==> src/rtl/chunked_add_sequencer_pkg.sv <==
// Shared types and helpers for the chunked add/subtract sequencer.
package add_seq_pkg;

  // Sequencer control states.
  typedef enum logic [1:0] {
    S_IDLE = 2'd0,
    S_ADD  = 2'd1,
    S_DONE = 2'd2
  } seq_state_e;

  localparam int CHUNK_DEF   = 4;
  localparam int NCHUNKS_DEF = 4;

  // Width of the chunk index counter; never narrower than one bit.
  function automatic int idx_width(input int nchunks);
    if (nchunks <= 2) begin
      return 1;
    end else begin
      return $clog2(nchunks);
    end
  endfunction

  // Operand B as presented to the adder: inverted for subtraction.
  function automatic logic [CHUNK_DEF*NCHUNKS_DEF-1:0] cond_invert(
      input logic [CHUNK_DEF*NCHUNKS_DEF-1:0] val,
      input logic                             inv);
    return val ^ {(CHUNK_DEF*NCHUNKS_DEF){inv}};
  endfunction

endpackage

==> src/rtl/chunked_add_sequencer_if.sv <==
// Operand/result handshake bundle for the chunked add/subtract sequencer.
interface chunked_add_sequencer_if #(
  parameter int OP_WIDTH = 16
);
  logic                in_valid;
  logic                in_ready;
  logic [OP_WIDTH-1:0] a;
  logic [OP_WIDTH-1:0] b;
  logic                cin;
  logic                sub;
  logic                out_valid;
  logic                out_ready;
  logic [OP_WIDTH-1:0] sum;
  logic                cout;
  logic                ovf;

  // Producer/consumer side (drives operands, accepts results).
  modport master (
    output in_valid, a, b, cin, sub, out_ready,
    input  in_ready, out_valid, sum, cout, ovf
  );

  // Sequencer side.
  modport slave (
    input  in_valid, a, b, cin, sub, out_ready,
    output in_ready, out_valid, sum, cout, ovf
  );
endinterface

==> src/rtl/chunked_add_sequencer_rca_chunk.sv <==
// CHUNK-bit ripple-carry adder built from full-adder cells. Exposes the carry
// into the MSB cell so the caller can derive signed overflow.
module full_adder (
  input  logic a_i,
  input  logic b_i,
  input  logic c_i,
  output logic s_o,
  output logic c_o
);
  assign s_o = a_i ^ b_i ^ c_i;
  assign c_o = (a_i & b_i) | (a_i & c_i) | (b_i & c_i);
endmodule

module rca_chunk #(
  parameter int CHUNK = 4
) (
  input  logic [CHUNK-1:0] a_i,
  input  logic [CHUNK-1:0] b_i,
  input  logic             cin_i,
  output logic [CHUNK-1:0] sum_o,
  output logic             cout_o,
  output logic             msb_cin_o
);
  logic [CHUNK:0] carry_s;

  assign carry_s[0] = cin_i;

  for (genvar i = 0; i < CHUNK; i++) begin : g_cell
    full_adder u_fa (
      .a_i (a_i[i]),
      .b_i (b_i[i]),
      .c_i (carry_s[i]),
      .s_o (sum_o[i]),
      .c_o (carry_s[i+1])
    );
  end

  assign cout_o    = carry_s[CHUNK];
  assign msb_cin_o = carry_s[CHUNK-1];
endmodule

==> src/rtl/chunked_add_sequencer.sv <==
// Multi-cycle wide adder/subtractor: one CHUNK-bit adder is reused NCHUNKS
// times, LSB chunk first, with the carry held in a register between cycles.
module chunked_add_sequencer
  import add_seq_pkg::*;
#(
  parameter int CHUNK   = CHUNK_DEF,
  parameter int NCHUNKS = NCHUNKS_DEF
) (
  input logic                    clk,
  input logic                    rst,
  chunked_add_sequencer_if.slave bus
);
  localparam int                OP_WIDTH = CHUNK * NCHUNKS;
  localparam int                IDX_W    = idx_width(NCHUNKS);
  localparam logic [IDX_W-1:0]  LAST_IDX = IDX_W'(NCHUNKS - 1);

  seq_state_e          state_q, state_d;
  logic [OP_WIDTH-1:0] a_q, a_d;
  logic [OP_WIDTH-1:0] b_q, b_d;
  logic                carry_q, carry_d;
  logic [IDX_W-1:0]    idx_q, idx_d;
  logic [OP_WIDTH-1:0] sum_q, sum_d;
  logic                cout_q, cout_d;
  logic                ovf_q, ovf_d;
  logic                in_ready_q, in_ready_d;
  logic                out_valid_q, out_valid_d;

  logic [CHUNK-1:0]    a_chunk_s;
  logic [CHUNK-1:0]    b_chunk_s;
  logic [CHUNK-1:0]    chunk_sum_s;
  logic                chunk_cout_s;
  logic                chunk_msb_cin_s;

  // Select the chunk currently being summed from the latched operands.
  assign a_chunk_s = a_q[int'(idx_q)*CHUNK +: CHUNK];
  assign b_chunk_s = b_q[int'(idx_q)*CHUNK +: CHUNK];

  rca_chunk #(.CHUNK(CHUNK)) u_rca (
    .a_i       (a_chunk_s),
    .b_i       (b_chunk_s),
    .cin_i     (carry_q),
    .sum_o     (chunk_sum_s),
    .cout_o    (chunk_cout_s),
    .msb_cin_o (chunk_msb_cin_s)
  );

  // Next-state and datapath updates for the IDLE -> ADD -> DONE sequence.
  always_comb begin
    state_d     = state_q;
    a_d         = a_q;
    b_d         = b_q;
    carry_d     = carry_q;
    idx_d       = idx_q;
    sum_d       = sum_q;
    cout_d      = cout_q;
    ovf_d       = ovf_q;
    in_ready_d  = in_ready_q;
    out_valid_d = out_valid_q;

    case (state_q)
      S_IDLE: begin
        if (bus.in_valid && in_ready_q) begin
          // Subtraction is a + ~b + 1, so invert B and force the carry-in.
          a_d        = bus.a;
          b_d        = bus.b ^ {OP_WIDTH{bus.sub}};
          carry_d    = bus.sub ? 1'b1 : bus.cin;
          idx_d      = '0;
          in_ready_d = 1'b0;
          state_d    = S_ADD;
        end else begin
          in_ready_d = 1'b1;
        end
      end
      S_ADD: begin
        sum_d[int'(idx_q)*CHUNK +: CHUNK] = chunk_sum_s;
        carry_d = chunk_cout_s;
        idx_d   = idx_q + IDX_W'(1);
        if (idx_q == LAST_IDX) begin
          cout_d      = chunk_cout_s;
          ovf_d       = chunk_cout_s ^ chunk_msb_cin_s;
          out_valid_d = 1'b1;
          state_d     = S_DONE;
        end else begin
          out_valid_d = 1'b0;
        end
      end
      S_DONE: begin
        if (bus.out_ready) begin
          out_valid_d = 1'b0;
          in_ready_d  = 1'b1;
          state_d     = S_IDLE;
        end else begin
          out_valid_d = 1'b1;
        end
      end
      default: begin
        out_valid_d = 1'b0;
        in_ready_d  = 1'b1;
        state_d     = S_IDLE;
      end
    endcase
  end

  // State, operand, carry and result registers.
  always_ff @(posedge clk or posedge rst) begin
    if (rst) begin
      state_q     <= S_IDLE;
      a_q         <= '0;
      b_q         <= '0;
      carry_q     <= 1'b0;
      idx_q       <= '0;
      sum_q       <= '0;
      cout_q      <= 1'b0;
      ovf_q       <= 1'b0;
      in_ready_q  <= 1'b1;
      out_valid_q <= 1'b0;
    end else begin
      state_q     <= state_d;
      a_q         <= a_d;
      b_q         <= b_d;
      carry_q     <= carry_d;
      idx_q       <= idx_d;
      sum_q       <= sum_d;
      cout_q      <= cout_d;
      ovf_q       <= ovf_d;
      in_ready_q  <= in_ready_d;
      out_valid_q <= out_valid_d;
    end
  end

  assign bus.in_ready  = in_ready_q;
  assign bus.out_valid = out_valid_q;
  assign bus.sum       = sum_q;
  assign bus.cout      = cout_q;
  assign bus.ovf       = ovf_q;

endmodule

==> src/flat_wrapper.sv <==
// flat-port wrapper written by rule: the top's interface ports become plain ports
module chunked_add_sequencer_flat import add_seq_pkg::*;
#(
  parameter int CHUNK   = CHUNK_DEF,
  parameter int NCHUNKS = NCHUNKS_DEF
)
  (clk, rst, bus_in_valid, bus_a, bus_b, bus_cin, bus_sub, bus_out_ready, bus_in_ready, bus_out_valid, bus_sum, bus_cout, bus_ovf);
  chunked_add_sequencer_if #(.OP_WIDTH(16)) bus_i ();
  input logic clk;
  input logic rst;
  input wire logic [$bits(bus_i.in_valid)-1:0] bus_in_valid;
  input wire logic [$bits(bus_i.a)-1:0] bus_a;
  input wire logic [$bits(bus_i.b)-1:0] bus_b;
  input wire logic [$bits(bus_i.cin)-1:0] bus_cin;
  input wire logic [$bits(bus_i.sub)-1:0] bus_sub;
  input wire logic [$bits(bus_i.out_ready)-1:0] bus_out_ready;
  output wire logic [$bits(bus_i.in_ready)-1:0] bus_in_ready;
  output wire logic [$bits(bus_i.out_valid)-1:0] bus_out_valid;
  output wire logic [$bits(bus_i.sum)-1:0] bus_sum;
  output wire logic [$bits(bus_i.cout)-1:0] bus_cout;
  output wire logic [$bits(bus_i.ovf)-1:0] bus_ovf;
  assign bus_i.in_valid = bus_in_valid;
  assign bus_i.a = bus_a;
  assign bus_i.b = bus_b;
  assign bus_i.cin = bus_cin;
  assign bus_i.sub = bus_sub;
  assign bus_i.out_ready = bus_out_ready;
  assign bus_in_ready = bus_i.in_ready;
  assign bus_out_valid = bus_i.out_valid;
  assign bus_sum = bus_i.sum;
  assign bus_cout = bus_i.cout;
  assign bus_ovf = bus_i.ovf;
  chunked_add_sequencer #(.CHUNK(CHUNK), .NCHUNKS(NCHUNKS)) u_core (.clk(clk), .rst(rst), .bus(bus_i));
endmodule
==> config.mk <==
export PLATFORM = ihp-sg13g2
export DESIGN_NAME = chunked_add_sequencer_flat
export DESIGN_NICKNAME = d
export VERILOG_FILES = /design/src/rtl/chunked_add_sequencer_pkg.sv /design/src/rtl/chunked_add_sequencer_if.sv /design/src/rtl/chunked_add_sequencer_rca_chunk.sv /design/src/rtl/chunked_add_sequencer.sv /design/src/flat_wrapper.sv
export SDC_FILE = /design/constraint.sdc
export NUM_CORES = 1
export LEC_CHECK = 0
export BUFFER_PORTS_ARGS = -buffer_cell sg13g2_buf_1
export CAP_MARGIN = 5
export CORE_MARGIN = 18
export CORE_UTILIZATION = 59
export CTS_CLUSTER_SIZE = 7
export DETAILED_ROUTE_END_ITERATION = 12
export GPL_TIMING_DRIVEN = 1
export HOLD_SLACK_MARGIN = 0.15
export PLACE_DENSITY_LB_ADDON = 0.05
export SYNTH_ARGS = -nofsm -noshare
export SYNTH_HDL_FRONTEND = slang
export SYNTH_HIERARCHICAL = 1
export SYNTH_SLANG_ARGS = --single-unit
==> constraint.sdc <==
create_clock -name clk -period 3 [get_ports clk]
set_clock_uncertainty 0.2 [all_clocks]
set_input_delay 0.15 -clock clk [delete_from_list [all_inputs] [get_ports clk]]
set_output_delay 0.15 -clock clk [all_outputs]
set_load 0.02 [all_outputs]
==> results of run 1 <==
==> power by group <==
part           total [mW]  switching [mW]  internal, mW
Clock               0.651           0.243         0.408
Combinational        1.76           0.768         0.990
Sequential           1.75           0.195          1.56
==> final cells by class <==
cell class,instances,area [µm²]
inverters,5,27.22
clock buffers,17,391.9
multi-input cells,138,1903
clock inverters,7,38.10
flip-flops and latches,57,2792
repair buffers,172,2110
fillers,164,582.4
==> synth_stat cells (all sizes together) <==
cell    instances
nor2b           4
a21o            3
nor3            2
nand2          18
buf            11
mux4            8
and2            1
inv             5
dfrbpq         57
nand3           3
or2             1
a21oi           6
mux2           34
a22oi           1
nor2           13
xnor2          25
o21ai          19
==> metal layers <==
metal / vias to the layer above / track usage
Metal5: - / 0
Metal4: 8 / 0.01345
Metal1: 1148 / -
Metal3: 126 / 0.1519
Metal2: 1247 / 0.3339
==> through the flow <==
| step | area [µm²] | util | hold WS [ns] |
|---|---|---|---|
| final | 7263 | 0.9258 | 0.1485 |
| after global routing | 7263 | 0.9258 | 0.1590 |
| after CTS | 7263 | 0.9258 | 0.1503 |
| after detailed placement | 5282 | 0.6732 | 0.07807 |
| after global placement | 5282 | 0.6732 | 0.07366 |
| after floorplan | 4843 | - | 0.06198 |
==> cells in the final DEF, fill, tap and decap left out <==
master,count
or2_1,1
nor3_1,1
a21o_1,3
a22oi_1,1
nor2_2,1
and2_1,1
nor2b_2,2
inv_1,12
nor2_1,12
nand3_1,3
buf_8,16
nor3_2,1
dlygate4sd3_1,95
buf_4,1
o21ai_1,19
mux4_1,8
xnor2_1,25
nor2b_1,2
buf_1,77
dfrbpq_1,57
mux2_1,34
a21oi_1,6
nand2_1,18
==> worst max-delay path, delay by kind of cell, from the launching register on <==
family             cells  cell delay [ns]
AOI/OAI and AO/OA      6             0.57
DFF                    1             0.35
muxes                  1             0.30
and+or+nand+nor        5             0.78
==> repair_timing <==
item,4_1_cts,5_1_grt
hold buffers,95,0
gates resized for setup,0,0
hold endpoints to repair,60,0
==> flip-flops by register name, summed over array words and instances, names as in the netlist <==
name,count
u_core/bus.cout,1
u_core/bus.out_valid,1
u_core/state_q,2
u_core/idx_q,2
u_core/a_q,16
u_core/bus.ovf,1
u_core/b_q,16
u_core/bus.in_ready,1
u_core/carry_q,1
u_core/bus.sum,16
==> path summary, 6_finish.rpt <==
check	startpoint	to	depth (start not counted)
max in group asynchronous	rst	u_core/a_q[15]	6
min in group asynchronous	rst	u_core/a_q[13]	3
worst max-delay path	u_core/idx_q[0]	u_core/carry_q	12
worst min-delay path	u_core/bus.sum[10]	u_core/bus.sum[10]	1
worst min register to register	u_core/bus.sum[10]	u_core/bus.sum[10]	1
worst max register to register	u_core/idx_q[0]	u_core/carry_q	12
==> cells by family after synthesis <==
group,synth area share
AO/OA/AOI/OAI,0.05694
XOR/XNOR,0.07494
buffers and inverters,0.03035
flip-flops,0.5766
multiplexers,0.1903
AND/OR/NAND/NOR,0.07081
==> out/qor.txt, run 1 <==
Cell Pwr Density: 573.3 mW/mm²
gpl congestion: 0.5102
CP startpoint kind: flop
Synthesized Nets: 249
Final #Nets: 429
largest net degree at the start of global routing: 17
gate count after technology mapping: 211
drt first pass iters: 4
crit-path max cell delay: 0.35 ns
Least-Margin Pin Slew: 0.3546 ns
Starting DRT DRC Count: 154
TritonCTS clock tree: done
worst min-delay path class: flop to flop
Tcrit/Tclk final: 0.7731
wire length on Metal3: 4.847 mm
Crit Path Class: flop to flop
clock sinks: 57
total power: 4.164 mW
ant diodes: 0
slowest stage cell, crit path: dfrbpq_1
crit path DAT: 2.34 ns
routed wire length: 13.01 mm
Rows: 23
failing checks: max-fanout violations
Post-CTS Setup Inserts: 0
Setup Slack @ Placement: 0.9499 ns
yosys warns: 9
sequential cell area fraction in the yosys report: 0.5766
worst path required time: 3.02 ns
post-route ant nets: 0
CORE AREA: 0.007845 mm²
cell taking the most area after synthesis: dfrbpq_1
Total GRT Usage: 0.1184
CP max FO: 6
Residual DRC: 0
vias in the first global route: 2627
share of cells above drive strength 1: 0.05303
main area contributors after synthesis: dfrbpq_1 58%, mux2_1 13%, xnor2_1 7.5%
fin crit period: 2.319 ns
worst-path cell chain: mux4_1 > a21oi_1 > nor2_1 > a21oi_1 > nor2_1 > a21oi_1 > nor2_1 > a21oi_1 > nor2_1 > nand2_1 > o21ai_1 > a21o_1
Leakage: 125.2 nW
vias: 2529
Metal2 WL: 7.213 mm
maximum VDD drop: 5416 µV
flops & latches, synth: 57
Max-Cap Viols: 0
H-tree levels: 4
Initial Util: 0.6173
flop2flop setup slack: 0.68 ns
outcome: finished, violations left
Final setup viols: 0
P&R area growth vs syn: 49.98%
die height: 126.6 µm
WL/cell: 32.85 µm
max-slew violation count: 0
DP HPWL: 6.067 mm
DIE AREA: 0.01603 mm²
fmax: 431.1 MHz
grt total ovfl: 0
final non-filler cell total: 396
Die Wd: 126.6 µm
first-pass GRT wire length: 20.04 mm
highest metal used: Metal5
max-fanout violation count: 1
setup slack after layout: 0.6806 ns
average size of a mapped cell: 22.95 µm²
Hold Vio Cnt, Final: 0
Tap Cells: 0
Root Buffer: buf_4
max_slew headroom: 0.8586
CP endpoint kind: flop
post-synth top area share: 0.5766
I/O Buffers: 57
Netlist cell types: 22
Fin Setup TNS: 0 ns
RSZ-0062 raised after global routing: false
initial antenna violation count: 0
Skew-Pair Late Insertion Delay: 0.33 ns
Vias/cell: 6.386
routed wl Metal4: 911 µm
CTS buffer count: 17
area of the mapped netlist: 0.004843 mm²
placed cells: 277
CTS Buffer Depth: 2
I/O pin total: 58
CTS clk-pin slew, worst paths: 0.03 ns
No activity file was read; power rests on OpenSTA's default activity.
==> inputs of run 2 (changes only) <==
--- a/config.mk
+++ b/config.mk
@@ -8,7 +8,7 @@
 export BUFFER_PORTS_ARGS = -buffer_cell sg13g2_buf_1
 export CAP_MARGIN = 5
 export CORE_MARGIN = 18
-export CORE_UTILIZATION = 59
+export CORE_UTILIZATION = 49
 export CTS_CLUSTER_SIZE = 7
 export DETAILED_ROUTE_END_ITERATION = 12
 export GPL_TIMING_DRIVEN = 1
==> constraint.sdc (replaced) <==
create_clock -name clk -period 2 [get_ports clk]
set_clock_uncertainty 0.2 [all_clocks]
set_input_delay 0.1 -clock clk [delete_from_list [all_inputs] [get_ports clk]]
set_output_delay 0.1 -clock clk [all_outputs]
set_load 0.02 [all_outputs]
==> run 2 against run 1 <==
  * The run still ends with max-fanout violations unresolved
  * Clock power up 46%
  * Final cell count is 11% higher
  * First-iteration DRC count is 36% higher
  * Design area is 9.0% higher
  * Critical endpoint is now u_core/b_q[8]
  * Total power up 47%
  * Sequential power up 47%
  * Core utilization down 11 points
  * Global-route usage shrank 3.4 points
  * Register-to-register slack lost 0.51 ns
  * Largest power group unchanged
  * Flip-flop and latch count unchanged
==> out/qor.txt, run 2 (same netlist as run 1, synthesis figures left out) <==
DP HPWL: 6.153 mm
worst path required time: 2.01 ns
grt total ovfl: 0
fin crit period: 1.887 ns
most frequent CP cell: dlygate4sd3_1
Root Buffer: buf_4
initial antenna violation count: 0
H-tree levels: 4
crit path DAT: 1.90 ns
largest net degree at the start of global routing: 17
Crit Path Class: input port to flop
Least-Margin Pin Slew: 0.2881 ns
worst-path cell chain: dlygate4sd3_1 > buf_1 > dlygate4sd3_1 > xnor2_1 > dlygate4sd3_1 > o21ai_1 > dlygate4sd3_1
most frequent cells in the layout: 129 x dlygate4sd3_1, 80 x buf_1, 56 x dfrbpq_1
share of cells above drive strength 1: 0.06834
crit path from: bus_b[8]
fmax: 529.9 MHz
post-route ant nets: 0
outcome: finished, violations left
CP max FO: 1
WL/cell: 24.84 µm
Skew-Pair Late Insertion Delay: 0.33 ns
reg-to-reg startpoint: u_core/idx_q[0]
DIE AREA: 0.01834 mm²
Cell Pwr Density: 771.7 mW/mm²
gpl congestion: 0.5181
Residual DRC: 0
P&R area growth vs syn: 63.54%
Tap Cells: 0
Max-Cap Viols: 0
Die Wd: 135.4 µm
maximum VDD drop: 15370 µV
CORE AREA: 0.009718 mm²
CP top delay family: buffers and inverters
CP startpoint kind: input port
RSZ-0062 raised after global routing: false
post-route cell area: 0.007920 mm²
CTS clk-pin slew, worst paths: 0.03 ns
Fin Setup TNS: 0 ns
hold slack: 0.1280 ns
Vias/cell: 5.292
routed wl Metal4: 155 µm
I/O Buffers: 57
TritonCTS clock tree: done
max_slew headroom: 0.8851
I/O pin total: 58
wire length on Metal3: 4.008 mm
CP endpoint kind: flop
crit-path max cell delay: 0.40 ns
CTS Buffer Depth: 2
Total GRT Usage: 0.08431
max-fanout violation count: 1
Placed Area: 0.005351 mm²
Tcrit/Tclk final: 0.9435
Initial Util: 0.4983
total power: 6.111 mW
Rows: 26
hold path startpoint: u_core/bus.sum[5]
die height: 135.4 µm
vias: 2323
footprint of the multi-input gates: 0.001911 mm²
Final #Nets: 472
worst min-delay path class: flop to flop
max-slew violation count: 0
Leakage: 207.2 nW
FILL cells: 304
drt first pass iters: 4
ant diodes: 0
Crit path buffers/inverters: 5
vias in the first global route: 2403
slowest stage cell, crit path: dlygate4sd3_1
Register Area: 0.002794 mm²
CTS buffer count: 17
Hold Vio Cnt, Final: 0
clock sinks: 57
Metal2 WL: 6.739 mm
Starting DRT DRC Count: 210
Final setup viols: 0
first-pass GRT wire length: 16.55 mm
failing checks: max-fanout violations
most common cell after layout, fill and taps aside: dlygate4sd3_1
routed wire length: 10.90 mm
-- run 2: cell types whose count changed in the layout (fill, tap and decap cells not counted) --
cell / previous run / this run
buf_4: 1 / 4
buf_2: 0 / 3
nor2_2: 1 / 3
dfrbpq_2: 0 / 1
nor2_1: 12 / 10
dlygate4sd3_1: 95 / 129
dfrbpq_1: 57 / 56
buf_1: 77 / 80
-- run 2: per-layer routing --
layer   part of all wire  up-vias  global-route usage
Metal1                 -     1238                   -
Metal2              0.62     1047              0.2404
Metal3              0.37       38              0.1113
Metal4             0.014        0            0.002083
Metal5                 0        -                   0
-- run 2: worst paths after layout --
check                      slack, ns                 to  cells after the start
max                             0.11      u_core/b_q[8]                      7
min                             0.13  u_core/bus.sum[5]                      1
max reg2reg                     0.17  u_core/bus.sum[7]                     10
min reg2reg                     0.13  u_core/bus.sum[5]                      1
max in group asynchronous       0.76    u_core/idx_q[1]                      5
min in group asynchronous       0.30      u_core/a_q[4]                      3
-- run 2: worst register-to-register path, delay by kind of cell (launching register included) --
kind             cells  stage delay, ns
AND/OR/NAND/NOR      3            0.36
flip-flops           1            0.21
AO/OA/AOI/OAI        3            0.27
multiplexers         2            0.38
XOR/XNOR             2            0.29
-- run 2: area by class of cell --
class                   count  area share
repair buffers            215      0.3482
inverters                   5    0.003436
clock buffers              17     0.04948
flip-flops and latches     57      0.3528
multi-input cells         138      0.2412
clock inverters             7    0.004811
-- run 2: repair_timing --
action,CTS,global route
setup buffers,0,2
gates resized for setup,0,4
hold buffers,104,25
hold endpoints to repair,71,38
setup endpoints to repair,0,8
-- run 2: stage by stage --
stage                     instances  utilization  worst slack [ns]
after global placement          284       0.5506            0.1010
after global routing            439       0.8150           0.02410
after floorplan                 211            -           0.05866
final                           439       0.8150            0.1129
after detailed placement        284       0.5506           0.04154
after CTS                       412       0.7696           0.02136
-- run 2: where the power goes --
part | internal [mW] | switching (mW)
combinational | 1.55 | 1.04
clock | 0.612 | 0.341
sequential | 2.34 | 0.225
total | 4.50 | 1.61
